### src/rtl/data_distribute_pkg.sv
// -----------------------------------------------------------------------------
// data_distribute_pkg
// Shared constants for the 1-to-2 stream distributor (data_distribute) and its
// per-channel output register (dist_out_reg).
//   ST_IDLE / ST_LOCK : packet-level state encoding
//   CH_ONE  / CH_TWO  : channel index values carried by the select signals
//   CNT_WIDTH         : width of the optional completed-packet counters
//   cnt_inc           : wrapping increment used by the packet counters
// -----------------------------------------------------------------------------
package data_distribute_pkg;

  localparam logic ST_IDLE = 1'b0;
  localparam logic ST_LOCK = 1'b1;

  localparam logic CH_ONE = 1'b0;
  localparam logic CH_TWO = 1'b1;

  localparam int CNT_WIDTH = 16;

  // Plain modular increment: all-ones rolls over to zero.
  function automatic logic [CNT_WIDTH-1:0] cnt_inc(input logic [CNT_WIDTH-1:0] c);
    return c + CNT_WIDTH'(1);
  endfunction

endpackage

### src/rtl/dist_out_reg.sv
// -----------------------------------------------------------------------------
// dist_out_reg
// One-entry registered output stage with a valid/ready handshake. A beat can
// be loaded whenever the slot is empty or is being drained in the same cycle,
// which gives full 1 beat/cycle throughput with no bubble.
// Ports:
//   clk, rst     : clock, synchronous active-high reset
//   i_load       : load i_data/i_last this cycle (caller guarantees o_can_take)
//   i_data       : beat data to load
//   i_last       : beat last flag to load
//   i_ready      : downstream consumer ready
//   o_valid      : slot holds a beat
//   o_data       : held beat data
//   o_last       : held beat last flag
//   o_can_take   : slot can accept a beat this cycle (empty or draining)
//   o_pkt_done   : handshake of a beat carrying last (packet completed)
// -----------------------------------------------------------------------------
module dist_out_reg
  import data_distribute_pkg::*;
#(
  parameter int DATA_WIDTH = 4
) (
  input  logic                  clk,
  input  logic                  rst,
  input  logic                  i_load,
  input  logic [DATA_WIDTH-1:0] i_data,
  input  logic                  i_last,
  input  logic                  i_ready,
  output logic                  o_valid,
  output logic [DATA_WIDTH-1:0] o_data,
  output logic                  o_last,
  output logic                  o_can_take,
  output logic                  o_pkt_done
);

  logic                  r_valid;
  logic [DATA_WIDTH-1:0] r_data;
  logic                  r_last;

  // Pass-through drain: a beat leaving this cycle frees the slot for a new one.
  assign o_can_take = ~r_valid | i_ready;
  assign o_pkt_done = r_valid & i_ready & r_last;

  // Output stage register: data/last only change on a load, so they hold
  // stable while the consumer stalls.
  always_ff @(posedge clk) begin
    if (rst) begin
      r_valid <= 1'b0;
      r_data  <= '0;
      r_last  <= 1'b0;
    end else if (i_load) begin
      r_valid <= 1'b1;
      r_data  <= i_data;
      r_last  <= i_last;
    end else if (r_valid && i_ready) begin
      r_valid <= 1'b0;
    end
  end

  assign o_valid = r_valid;
  assign o_data  = r_data;
  assign o_last  = r_last;

endmodule

### src/rtl/data_distribute.sv
// -----------------------------------------------------------------------------
// data_distribute
// 1-to-2 stream distributor. Each packet from a single producer is routed to
// channel one or channel two, chosen by in_sel on the packet's first beat and
// locked until its last beat. Each channel has one registered output stage,
// so an accepted beat appears on its channel one cycle later.
//
// Parameters:
//   DATA_WIDTH : width of every data bus
// Ports:
//   clk, rst                        : clock, synchronous active-high reset
//   in_data/in_sel/in_last/in_valid : input beat (in_sel used on first beat)
//   in_ready                        : input beat accepted when in_valid & in_ready
//   data_one/last_one/valid_one     : channel one output, ready_one from consumer
//   data_two/last_two/valid_two     : channel two output, ready_two from consumer
//   busy                            : a packet is in progress (LOCK)
// Optional feature (macro DATA_DISTRIBUTE_CNT_EN):
//   cnt_one, cnt_two : wrapping 16-bit counts of packets completed on each
//                      channel (output handshake with last set)
// -----------------------------------------------------------------------------
module data_distribute
  import data_distribute_pkg::*;
#(
  parameter int DATA_WIDTH = 4
) (
  input  logic                  clk,
  input  logic                  rst,
  input  logic [DATA_WIDTH-1:0] in_data,
  input  logic                  in_sel,
  input  logic                  in_last,
  input  logic                  in_valid,
  output logic                  in_ready,
  output logic [DATA_WIDTH-1:0] data_one,
  output logic                  last_one,
  output logic                  valid_one,
  input  logic                  ready_one,
  output logic [DATA_WIDTH-1:0] data_two,
  output logic                  last_two,
  output logic                  valid_two,
  input  logic                  ready_two,
  output logic                  busy
`ifdef DATA_DISTRIBUTE_CNT_EN
  ,
  output logic [CNT_WIDTH-1:0]  cnt_one,
  output logic [CNT_WIDTH-1:0]  cnt_two
`endif
);

  logic r_state;
  logic r_lock_sel;

  logic w_eff_sel;
  logic w_can_one;
  logic w_can_two;
  logic w_accept;
  logic w_load_one;
  logic w_load_two;
  logic w_done_one;
  logic w_done_two;

  // Mid-packet the locked channel wins; in_sel only matters on a first beat.
  assign w_eff_sel = (r_state == ST_LOCK) ? r_lock_sel : in_sel;

  // Readiness looks only at the channel this beat would go to, so a stalled
  // other channel never blocks the stream.
  assign in_ready   = (w_eff_sel == CH_TWO) ? w_can_two : w_can_one;
  assign w_accept   = in_valid & in_ready;
  assign w_load_one = w_accept & (w_eff_sel == CH_ONE);
  assign w_load_two = w_accept & (w_eff_sel == CH_TWO);

  // Packet lock: a non-last beat accepted in IDLE captures the channel; the
  // lock is released only by an accepted last beat, however long that takes.
  always_ff @(posedge clk) begin
    if (rst) begin
      r_state    <= ST_IDLE;
      r_lock_sel <= CH_ONE;
    end else if (w_accept) begin
      if (in_last) begin
        r_state <= ST_IDLE;
      end else begin
        r_state    <= ST_LOCK;
        r_lock_sel <= w_eff_sel;
      end
    end
  end

  assign busy = (r_state == ST_LOCK);

  // Output stage, channel one
  dist_out_reg #(
    .DATA_WIDTH (DATA_WIDTH)
  ) u_out_one (
    .clk        (clk),
    .rst        (rst),
    .i_load     (w_load_one),
    .i_data     (in_data),
    .i_last     (in_last),
    .i_ready    (ready_one),
    .o_valid    (valid_one),
    .o_data     (data_one),
    .o_last     (last_one),
    .o_can_take (w_can_one),
    .o_pkt_done (w_done_one)
  );

  // Output stage, channel two
  dist_out_reg #(
    .DATA_WIDTH (DATA_WIDTH)
  ) u_out_two (
    .clk        (clk),
    .rst        (rst),
    .i_load     (w_load_two),
    .i_data     (in_data),
    .i_last     (in_last),
    .i_ready    (ready_two),
    .o_valid    (valid_two),
    .o_data     (data_two),
    .o_last     (last_two),
    .o_can_take (w_can_two),
    .o_pkt_done (w_done_two)
  );

`ifdef DATA_DISTRIBUTE_CNT_EN
  logic [CNT_WIDTH-1:0] r_cnt_one;
  logic [CNT_WIDTH-1:0] r_cnt_two;

  // A packet counts as complete when its last beat leaves the output stage.
  always_ff @(posedge clk) begin
    if (rst) begin
      r_cnt_one <= '0;
      r_cnt_two <= '0;
    end else begin
      if (w_done_one) r_cnt_one <= cnt_inc(r_cnt_one);
      if (w_done_two) r_cnt_two <= cnt_inc(r_cnt_two);
    end
  end

  assign cnt_one = r_cnt_one;
  assign cnt_two = r_cnt_two;
`else
  // Completion strobes only feed the optional counters.
  logic w_unused_done;
  assign w_unused_done = w_done_one ^ w_done_two;
`endif

endmodule

### config.mk
export PLATFORM = asap7
export DESIGN_NAME = data_distribute
export DESIGN_NICKNAME = d
export VERILOG_FILES = /design/src/rtl/data_distribute_pkg.sv /design/src/rtl/dist_out_reg.sv /design/src/rtl/data_distribute.sv
export SDC_FILE = /design/constraint.sdc
export NUM_CORES = 1
export LEC_CHECK = 0
export BUFFER_PORTS_ARGS = -buffer_cell BUFx2_ASAP7_75t_R
export CORE_UTILIZATION = 40
export CORNER = BC
export DETAILED_ROUTE_END_ITERATION = 8
export GPL_ROUTABILITY_DRIVEN = 1
export PLACE_DENSITY = 0.67
export SYNTH_ARGS = -nofsm -noshare
export SYNTH_HDL_FRONTEND = slang
export SYNTH_SLANG_ARGS = --single-unit
### constraint.sdc
# times in ps, capacitances in fF
create_clock -name clk -period 170 [get_ports clk]
set_input_delay 17 -clock clk [delete_from_list [all_inputs] [get_ports clk]]
set_output_delay 17 -clock clk [all_outputs]
set_load 2 [all_outputs]
==> results of run 1 <==
==> per-stage QoR <==
stage	setup slack, ps	cell area, um2	hold slack [ps]	util (%)	power [mW]
finish	4.847	12.28	2.995	56.28	0.2872
global route	-0.1859	12.28	2.469	56.28	0.2959
CTS	3.295	12.12	2.544	55.55	0.2882
detailed placement	11.87	11.71	27.23	53.68	0.2120
global placement	13.46	11.71	27.11	53.68	0.2119
floorplan	16.64	9.273	11.73	-	0.1937
==> cells in the mapped netlist, drive strengths merged <==
cell / instances / area, um2
DFFHQN: 14 / 4.082
INV: 14 / 0.6124
NAND2: 12 / 1.108
OA211: 11 / 1.283
OA21: 4 / 0.4082
BUF: 3 / 0.3062
OR2: 3 / 0.3499
AO21: 2 / 0.1895
AOI21: 2 / 0.2333
OAI21: 2 / 0.2333
AND3: 1 / 0.08748
NAND3: 1 / 0.2916
NOR2: 1 / 0.08748
==> flip-flops by register name, summed over array words and instances, names as in the netlist <==
name	flops
u_out_one.o_data	4
u_out_two.o_data	4
busy	1
r_lock_sel	1
u_out_one.o_last	1
u_out_one.o_valid	1
u_out_two.o_last	1
u_out_two.o_valid	1
==> layout make-up <==
class	count	area [um2]
well taps	34	0.9914
flip-flops and latches	14	4.082
clock buffers	4	0.3353
repair buffers	26	1.983
fillers	145	9.535
inverters	14	0.6124
multi-input cells	39	4.272
==> final timing paths <==
path | from | to | slack [ps] | cells after the start
setup / recovery | busy | in_ready | 5 | 4
hold / removal | rst | u_out_two.o_valid | 3 | 3
setup reg to reg | busy | u_out_two.o_data[0] | 5 | 5
hold reg to reg | u_out_one.o_valid | u_out_one.o_valid | 55 | 2
==> routing by layer <==
| metal | part of all wire [%] | global-route usage [%] |
|---|---|---|
| M2 | 38 | 8.492 |
| M3 | 42 | 7.927 |
| M4 | 9.2 | 2.765 |
| M5 | 9.8 | 4.195 |
| M6 | 0 | 0 |
| M7 | 0 | 0 |
==> logic make-up (layout without fill, tap and decap cells) <==
| family | Yosys count | count (layout) | synth area share (%) |
|---|---|---|---|
| flip-flops | 14 | 14 | 44.03 |
| buffers and inverters | 17 | 44 | 9.906 |
| AND/OR/NAND/NOR | 18 | 18 | 20.75 |
| AO/OA/AOI/OAI | 21 | 21 | 25.31 |
==> cell usage in the layout, fill, tap and decap left out <==
| cell type | count |
|---|---|
| OA21x2 | 4 |
| AO21x2 | 1 |
| BUFx4f | 1 |
| BUFx2 | 27 |
| INVx1 | 14 |
| AO21x1 | 1 |
| BUFx6f | 1 |
| AOI21x1 | 2 |
| OAI21x1 | 2 |
| OA211x2 | 11 |
| OR2x6 | 1 |
| NOR2x1 | 1 |
| NAND2x2 | 1 |
| NAND3x2 | 1 |
| NAND2x1 | 11 |
| OR2x2 | 2 |
| AND3x1 | 1 |
| DFFHQNx1 | 14 |
| BUFx3 | 1 |
==> power groups by stage <==
stage / Clock, mW / Combinational (mW) / Sequential [mW]
after floorplan: 0 / 0.0451 / 0.149
after global placement: 0 / 0.0627 / 0.149
after detailed placement: 0 / 0.0627 / 0.149
after CTS: 0.0798 / 0.0637 / 0.145
after global routing: 0.0839 / 0.0668 / 0.145
final: 0.0791 / 0.0634 / 0.145
==> what timing repair did <==
action / 4_1_cts / 5_1_grt
endpoints found under the hold margin: 2 / 0
setup buffers: 0 / 1
endpoints found under the setup margin: 0 / 1
hold buffers: 1 / 0
gates resized for setup: 0 / 1
==> tightest hold or removal path: stages <==
cell and delay, ps:
BUFx2 10, BUFx2 14, AOI21x1 6
==> impl_metrics.tcl, run 1 <==
set metrics [dict create \
    fmax_mhz 6055 \
    crit_type "reg -> out" \
    period_needed_ps 165.2 \
    place_hpwl_um 118.2 \
    io_pins 25 \
    area_growth_pct 32.39 \
    p_seq_share_pct 50.4 \
    clock_power_share_pct 27.5 \
    hold_violations 0 \
    cpPeakStageDelay_ps 49 \
    start_util_pct 42.51 \
    fin_crit_sh_pct 97.15 \
    layout.nets 109 \
    crit_arrival_ps 148 \
    final.setup_skew_ps 1.928 \
    critPathLaunchType "register" \
    ant_nets 0 \
    wl_m4_um 14 \
    grt_overflow 0 \
    core_um2 21.81 \
    setup_tns_ps 0 \
    ys_warn_count 1 \
    synth_cell_type_count 18 \
    h-tree-depth 1 \
    numCtsBuffers 3 \
    track_usage_pct 4.659 \
    clk_pin_slew_ps 19 \
    ys_seq_elements 14 \
    die_h_um 6.814 \
    cap_violations 0 \
    worst_slew_pin_slew_ps 51.65 \
    fin_cells 131 \
    dieArea_um2 46.43 \
    syn_avg_cell_area_um2 0.1325 \
    path_cells "OR2x6, AO21x1, OA21x2, BUFx3" \
    comb_power_share_pct 22.1 \
    clk_latency_ps 31 \
    syn_nets 81 \
    grt_max_degree 15 \
    die_x_um 6.814 \
    synthesis.area_um2 9.273 \
    p_switching_uw 79.80 \
    crit_buf_inv 1 \
    wl_per_cell_um 1.168 \
    slew_headroom_pct 83.86 \
    crit_slowest_cell "DFFHQNx1" \
    drt_pass1_iterations 2 \
    yosysSeqAreaShare_pct 44.03 \
    cp-end-kind "output pin" \
    intPower_uw 207.3 \
    m2Wirelength_um 58 \
    gp_congestion 0.4857 \
    wirelength_um 153 \
    powerDensity_mw_per_mm2 23390 \
    vias_per_cell 5.099 \
    portBuffers 24 \
    postSynthCellCount 70 \
    p_leak_nw 7.404 \
    p_sw_share_pct 27.79 \
    tritoncts "done" \
    crit_path_max_fanout 3 \
    drive_above_1_share_pct 52.58 \
    cts.sinks 14 \
    status "completed" \
    grt_pass1_vias 679 \
    ctsLongestPathBuffers 2 \
    dp_cells 125 \
    num_vias 668 \
    ir_worst_vdd_v 0.006764 \
    drc_errors 0 \
    required_ps 153 \
    grt_pass1_wl_um 256 \
    dr.first_iter.drc_count 15 \
    finalSetupViolations 0 \
    cp_top_family "flip-flops" \
    diodes 0 \
    clockRootBuffer "BUFx2" \
    hold_path.class "in -> reg" \
    final_max_slew_viol_count 0 \
    wl_m3_um 65 \
    rows 17 \
]
Note: power is estimated with default switching activity, not from simulation.
==> inputs of run 2 (changes only) <==
--- a/config.mk
+++ b/config.mk
@@ -7,4 +7,5 @@
 export LEC_CHECK = 0
 export BUFFER_PORTS_ARGS = -buffer_cell BUFx2_ASAP7_75t_R
+export CAP_MARGIN = 20
 export CORE_UTILIZATION = 40
 export CORNER = BC
==> constraint.sdc (replaced) <==
# times in ps, capacitances in fF
create_clock -name clk -period 170 [get_ports clk]
set_input_delay 34 -clock clk [delete_from_list [all_inputs] [get_ports clk]]
set_output_delay 34 -clock clk [all_outputs]
set_load 2 [all_outputs]
==> run 2 against run 1 <==
  * The run now ends with negative setup slack unresolved
  * Global-route usage about the same
  * Sequential power hardly changed
  * Via count up 2.2%
  * Clock-buffer cell count unchanged
  * Wire length increased by 5.2%
  * Flip-flop and latch count stayed put
  * Power is 1.6% higher
  * Combinational power up 6.8%
  * Largest cell class unchanged
  * Highest routed layer unchanged
==> impl_metrics.tcl, run 2 (synthesis gave the netlist of run 1 again) <==
set metrics [dict create \
    dp_cells 125 \
    numCtsBuffers 3 \
    slew_headroom_pct 83.80 \
    h-tree-depth 1 \
    area_growth_pct 35.38 \
    rsz0062_at_grt "yes" \
    worst_slew_pin_slew_ps 51.83 \
    crit_path_max_fanout 3 \
    drc_errors 0 \
    drt_pass1_iterations 2 \
    grt_overflow 0 \
    start_util_pct 42.51 \
    place_ws_ps 11.87 \
    die_x_um 6.814 \
    crit_arrival_ps 146 \
    path_cells "OR2x6, AO21x1, OA21x2, BUFx3" \
    grt_pass1_vias 680 \
    ant_nets 0 \
    rows 17 \
    p_leak_nw 7.696 \
    layout.nets 112 \
    cpPeakStageDelay_ps 50 \
    hold_slack_ps 8.565 \
    clockRootBuffer "BUFx2" \
    status "complete, but fails checks" \
    utilization_pct 57.55 \
    ir_worst_vdd_v 0.006843 \
    clk_latency_ps 31 \
    core_um2 21.81 \
    place_hpwl_um 118.2 \
    fin_cells 134 \
    mostFrequentLayoutCell "BUFx2" \
    fmax_mhz 5552 \
    finalSetupViolations 1 \
    violations "negative setup slack" \
    crit_type "reg -> out" \
    required_ps 136 \
    grt_pass1_wl_um 258 \
    dr.first_iter.drc_count 8 \
    clk_pin_slew_ps 19 \
    powerDensity_mw_per_mm2 23250 \
    drive_above_1_share_pct 54.00 \
    mostFrequentLayoutCells "BUFx2 (26), INVx1 (14), DFFHQNx1 (14)" \
    worst-r2r-setup-slack_ps 8 \
    vias_per_cell 5.097 \
    cap_violations 0 \
    diodes 0 \
    grt_max_degree 15 \
    ctsLongestPathBuffers 2 \
    postCtsHoldBufs 0 \
    critPathLaunchType "register" \
    num_vias 683 \
    final.setup_skew_ps 1.972 \
    track_usage_pct 4.692 \
    crit_slowest_cell "DFFHQNx1" \
    hold_path.class "in -> reg" \
    io_pins 25 \
    gp_congestion 0.4857 \
    wirelength_um 161 \
    portBuffers 24 \
    cp-end-kind "output pin" \
    fin_crit_sh_pct 105.9 \
    hold_violations 0 \
    power_uw 291.8 \
    cts.sinks 14 \
    wl_per_cell_um 1.201 \
    dieArea_um2 46.43 \
    final_max_slew_viol_count 0 \
    tritoncts "done" \
    die_h_um 6.814 \
    setup_ws_ps -10.11 \
    period_needed_ps 180.1 \
]
==> run 2: critical path: cells and delay by family, from the launching register on <==
family,cells,cell delay (ps)
AO/OA/AOI/OAI,2,28
buffers and inverters,1,13
flip-flops,1,50
AND/OR/NAND/NOR,1,23
==> run 2: timing repair <==
action                                  in CTS  in global routing
pin swaps                                    2                  3
endpoints found under the setup margin       1                  5
gates resized for setup                      1                  0
setup buffers                                1                  4
==> run 2: layout make-up <==
class / instances / area (um2)
Tap cell: 34 / 0.9914
Fill cell: 147 / 9.258
Inverter: 14 / 0.6124
Sequential cell: 14 / 4.082
Timing Repair Buffer: 29 / 2.260
Clock buffer: 4 / 0.3353
Multi-Input combinational cell: 39 / 4.272
==> run 2: report_power, final <==
part | leakage (nW) | internal (mW) | total [mW] | switching [mW]
logic | 5.21 | 0.0359 | 0.0677 | 0.0318
registers | 2.27 | 0.137 | 0.145 | 0.00783
clock network | 0.217 | 0.0379 | 0.0795 | 0.0415
total | 7.70 | 0.211 | 0.292 | 0.0812
==> run 2: through the flow <==
step / setup TNS, ps / area (um2)
3_3_place_gp: 0 / 11.71
5_1_grt: -14.27 / 12.55
2_1_floorplan: 0 / 9.273
3_5_place_dp: 0 / 11.71
4_1_cts: -11.59 / 12.15
6_report: -10.11 / 12.55
==> run 2: layer usage <==
layer  global-route usage [%]  wire length [um]  vias to the layer above
M1                          -                 -                      285
M2                      8.579                60                      347
M6                          0                 0                        0
M5                      4.195                15                        0
M7                          0                 0                        -
M3                      8.000                70                       33
M4                      2.765                15                       18
==> run 2: path summary, 6_finish.rpt <==
| path | to | cells past startpoint | startpoint |
|---|---|---|---|
| max reg2reg | u_out_two.o_last | 6 | busy |
| min reg2reg | u_out_one.o_valid | 2 | u_out_one.o_valid |
| min | u_out_two.o_valid | 2 | rst |
| max | in_ready | 4 | busy |
==> inputs of run 3 (changes only) <==
Settings changed: PLACE_DENSITY 0.67 to 0.66.
==> run 3 against run 2 <==
  * The flow still finishes with violations (negative setup slack)
  * Clock power fell by 24%
  * Maximum frequency rose by 0.50%
  * Critical path depth did not move
  * Global-route usage fell by 0.056 points
  * Power fell by 8.2%
  * Final cell count fell by 3.7%
  * Register-to-register slack improved by 6 ps
  * Wire length fell by 5.6%
  * First-iteration DRC count rose to 4.5 times the previous value
  * Setup slack improved by 0.90 ps
  * Critical path type unchanged
  * Critical endpoint unchanged
  * Largest cell class unchanged
  * Largest power group unchanged
==> impl_metrics.tcl, run 3 (synthesis gave the netlist of run 1 again) <==
set metrics [dict create \
    final_max_slew_viol_count 0 \
    die_h_um 6.814 \
    required_ps 136 \
    ir_worst_vdd_v 0.005316 \
    area_growth_pct 29.72 \
    num_vias 659 \
    final.setup_skew_ps 1.436 \
    finalSetupViolations 1 \
    hold_path.class "in -> reg" \
    ctsLongestPathBuffers 2 \
    dr.first_iter.drc_count 36 \
    place_hpwl_um 118.9 \
    core_um2 21.81 \
    io_pins 25 \
    design_area_um2 12.03 \
    diodes 0 \
    fmax_mhz 5580 \
    ant_nets 0 \
    crit_type "reg -> out" \
    grt_pass1_wl_um 270 \
    cts.sinks 14 \
    track_usage_pct 4.636 \
    violations "negative setup slack" \
    fillerInstances 137 \
    crit_arrival_ps 145 \
    slew_headroom_pct 83.77 \
    p_leak_nw 7.120 \
    mostFrequentLayoutCell "BUFx2" \
    rows 17 \
    wirelength_um 152 \
    h-tree-depth 1 \
    portBuffers 24 \
    mostFrequentLayoutCells "BUFx2 (26), INVx1 (14), DFFHQNx1 (14)" \
    hold_violations 0 \
    drc_errors 0 \
    dieArea_um2 46.43 \
    setup_tns_ps -9.215 \
    die_x_um 6.814 \
    numCtsBuffers 3 \
    status "complete, but fails checks" \
    crit_path_max_fanout 4 \
    fin_crit_sh_pct 105.4 \
    grt_max_degree 15 \
    clk_latency_ps 30 \
    tritoncts "done" \
    grt_overflow 0 \
    clockRootBuffer "BUFx2" \
    drive_above_1_share_pct 51.58 \
    cap_violations 0 \
    place_area_um2 11.71 \
    critPathLaunchType "register" \
    rsz0062_at_grt "yes" \
    grt_pass1_vias 666 \
    vias_per_cell 5.109 \
    hold_slack_ps 10.51 \
    wl_per_cell_um 1.178 \
    period_needed_ps 179.2 \
    clk_pin_slew_ps 17 \
    start_util_pct 42.51 \
    powerDensity_mw_per_mm2 22270 \
    worst_slew_pin_slew_ps 51.94 \
    cp-end-kind "output pin" \
    layout.nets 108 \
    drt_pass1_iterations 4 \
    setup_ws_ps -9.215 \
    gp_congestion 0.4957 \
    postCtsHoldBufs 0 \
]
[run 3: stage by stage]
stage               setup slack, ps  power (mW)  cells  utilization [%]
global placement              13.50      0.2119    125            53.68
floorplan                     16.64      0.1937     70                -
CTS                          -12.30      0.2695    128            54.75
detailed placement            12.27      0.2121    125            53.68
finish                       -9.215      0.2679    129            55.15
global route                 -13.43      0.2769    129            55.15
[run 3: per-layer routing]
| metal | vias to the layer above | track usage, % | wire length [um] |
|---|---|---|---|
| M1 | 276 | - | - |
| M2 | 324 | 9.733 | 53 |
| M3 | 39 | 8.000 | 69 |
| M4 | 20 | 2.479 | 15 |
| M5 | 0 | 2.829 | 13 |
| M6 | 0 | 0 | 0 |
| M7 | - | 0 | 0 |
[run 3: path summary, 6_finish.rpt]
path / start / endpoint / slack, ps / cells past startpoint
setup / recovery: busy / in_ready / -9 / 4
hold / removal: rst / u_out_two.o_valid / 11 / 2
setup reg to reg: busy / busy / 14 / 5
hold reg to reg: u_out_one.o_valid / u_out_one.o_valid / 55 / 2
[run 3: layout make-up]
cell class,count,area (um2),share of cell area [%]
Clock buffer,3,0.2187,1.818
Multi-Input combinational cell,39,4.272,35.52
Tap cell,34,0.9914,8.242
Sequential cell,14,4.082,33.94
Timing Repair Buffer,25,1.852,15.39
Inverter,14,0.6124,5.091
[run 3: timing repair]
action / 4_1_cts / 5_1_grt
pin swaps: 1 / 2
gates resized for setup: 1 / 0
setup buffers: 0 / 1
endpoints found under the setup margin: 1 / 1
[run 3: critical path: stages, from the launching register on]
cell	delay [ps]
DFFHQNx1	50
OR2x6	24
AO21x1	13
OA21x2	16
BUFx3	13
[run 3: where the power goes]
group	total (mW)	internal, mW	leakage, nW	switching, mW
combinational	0.0628	0.0321	4.72	0.0307
sequential	0.145	0.137	2.27	0.00788
clock	0.0601	0.0240	0.130	0.0362
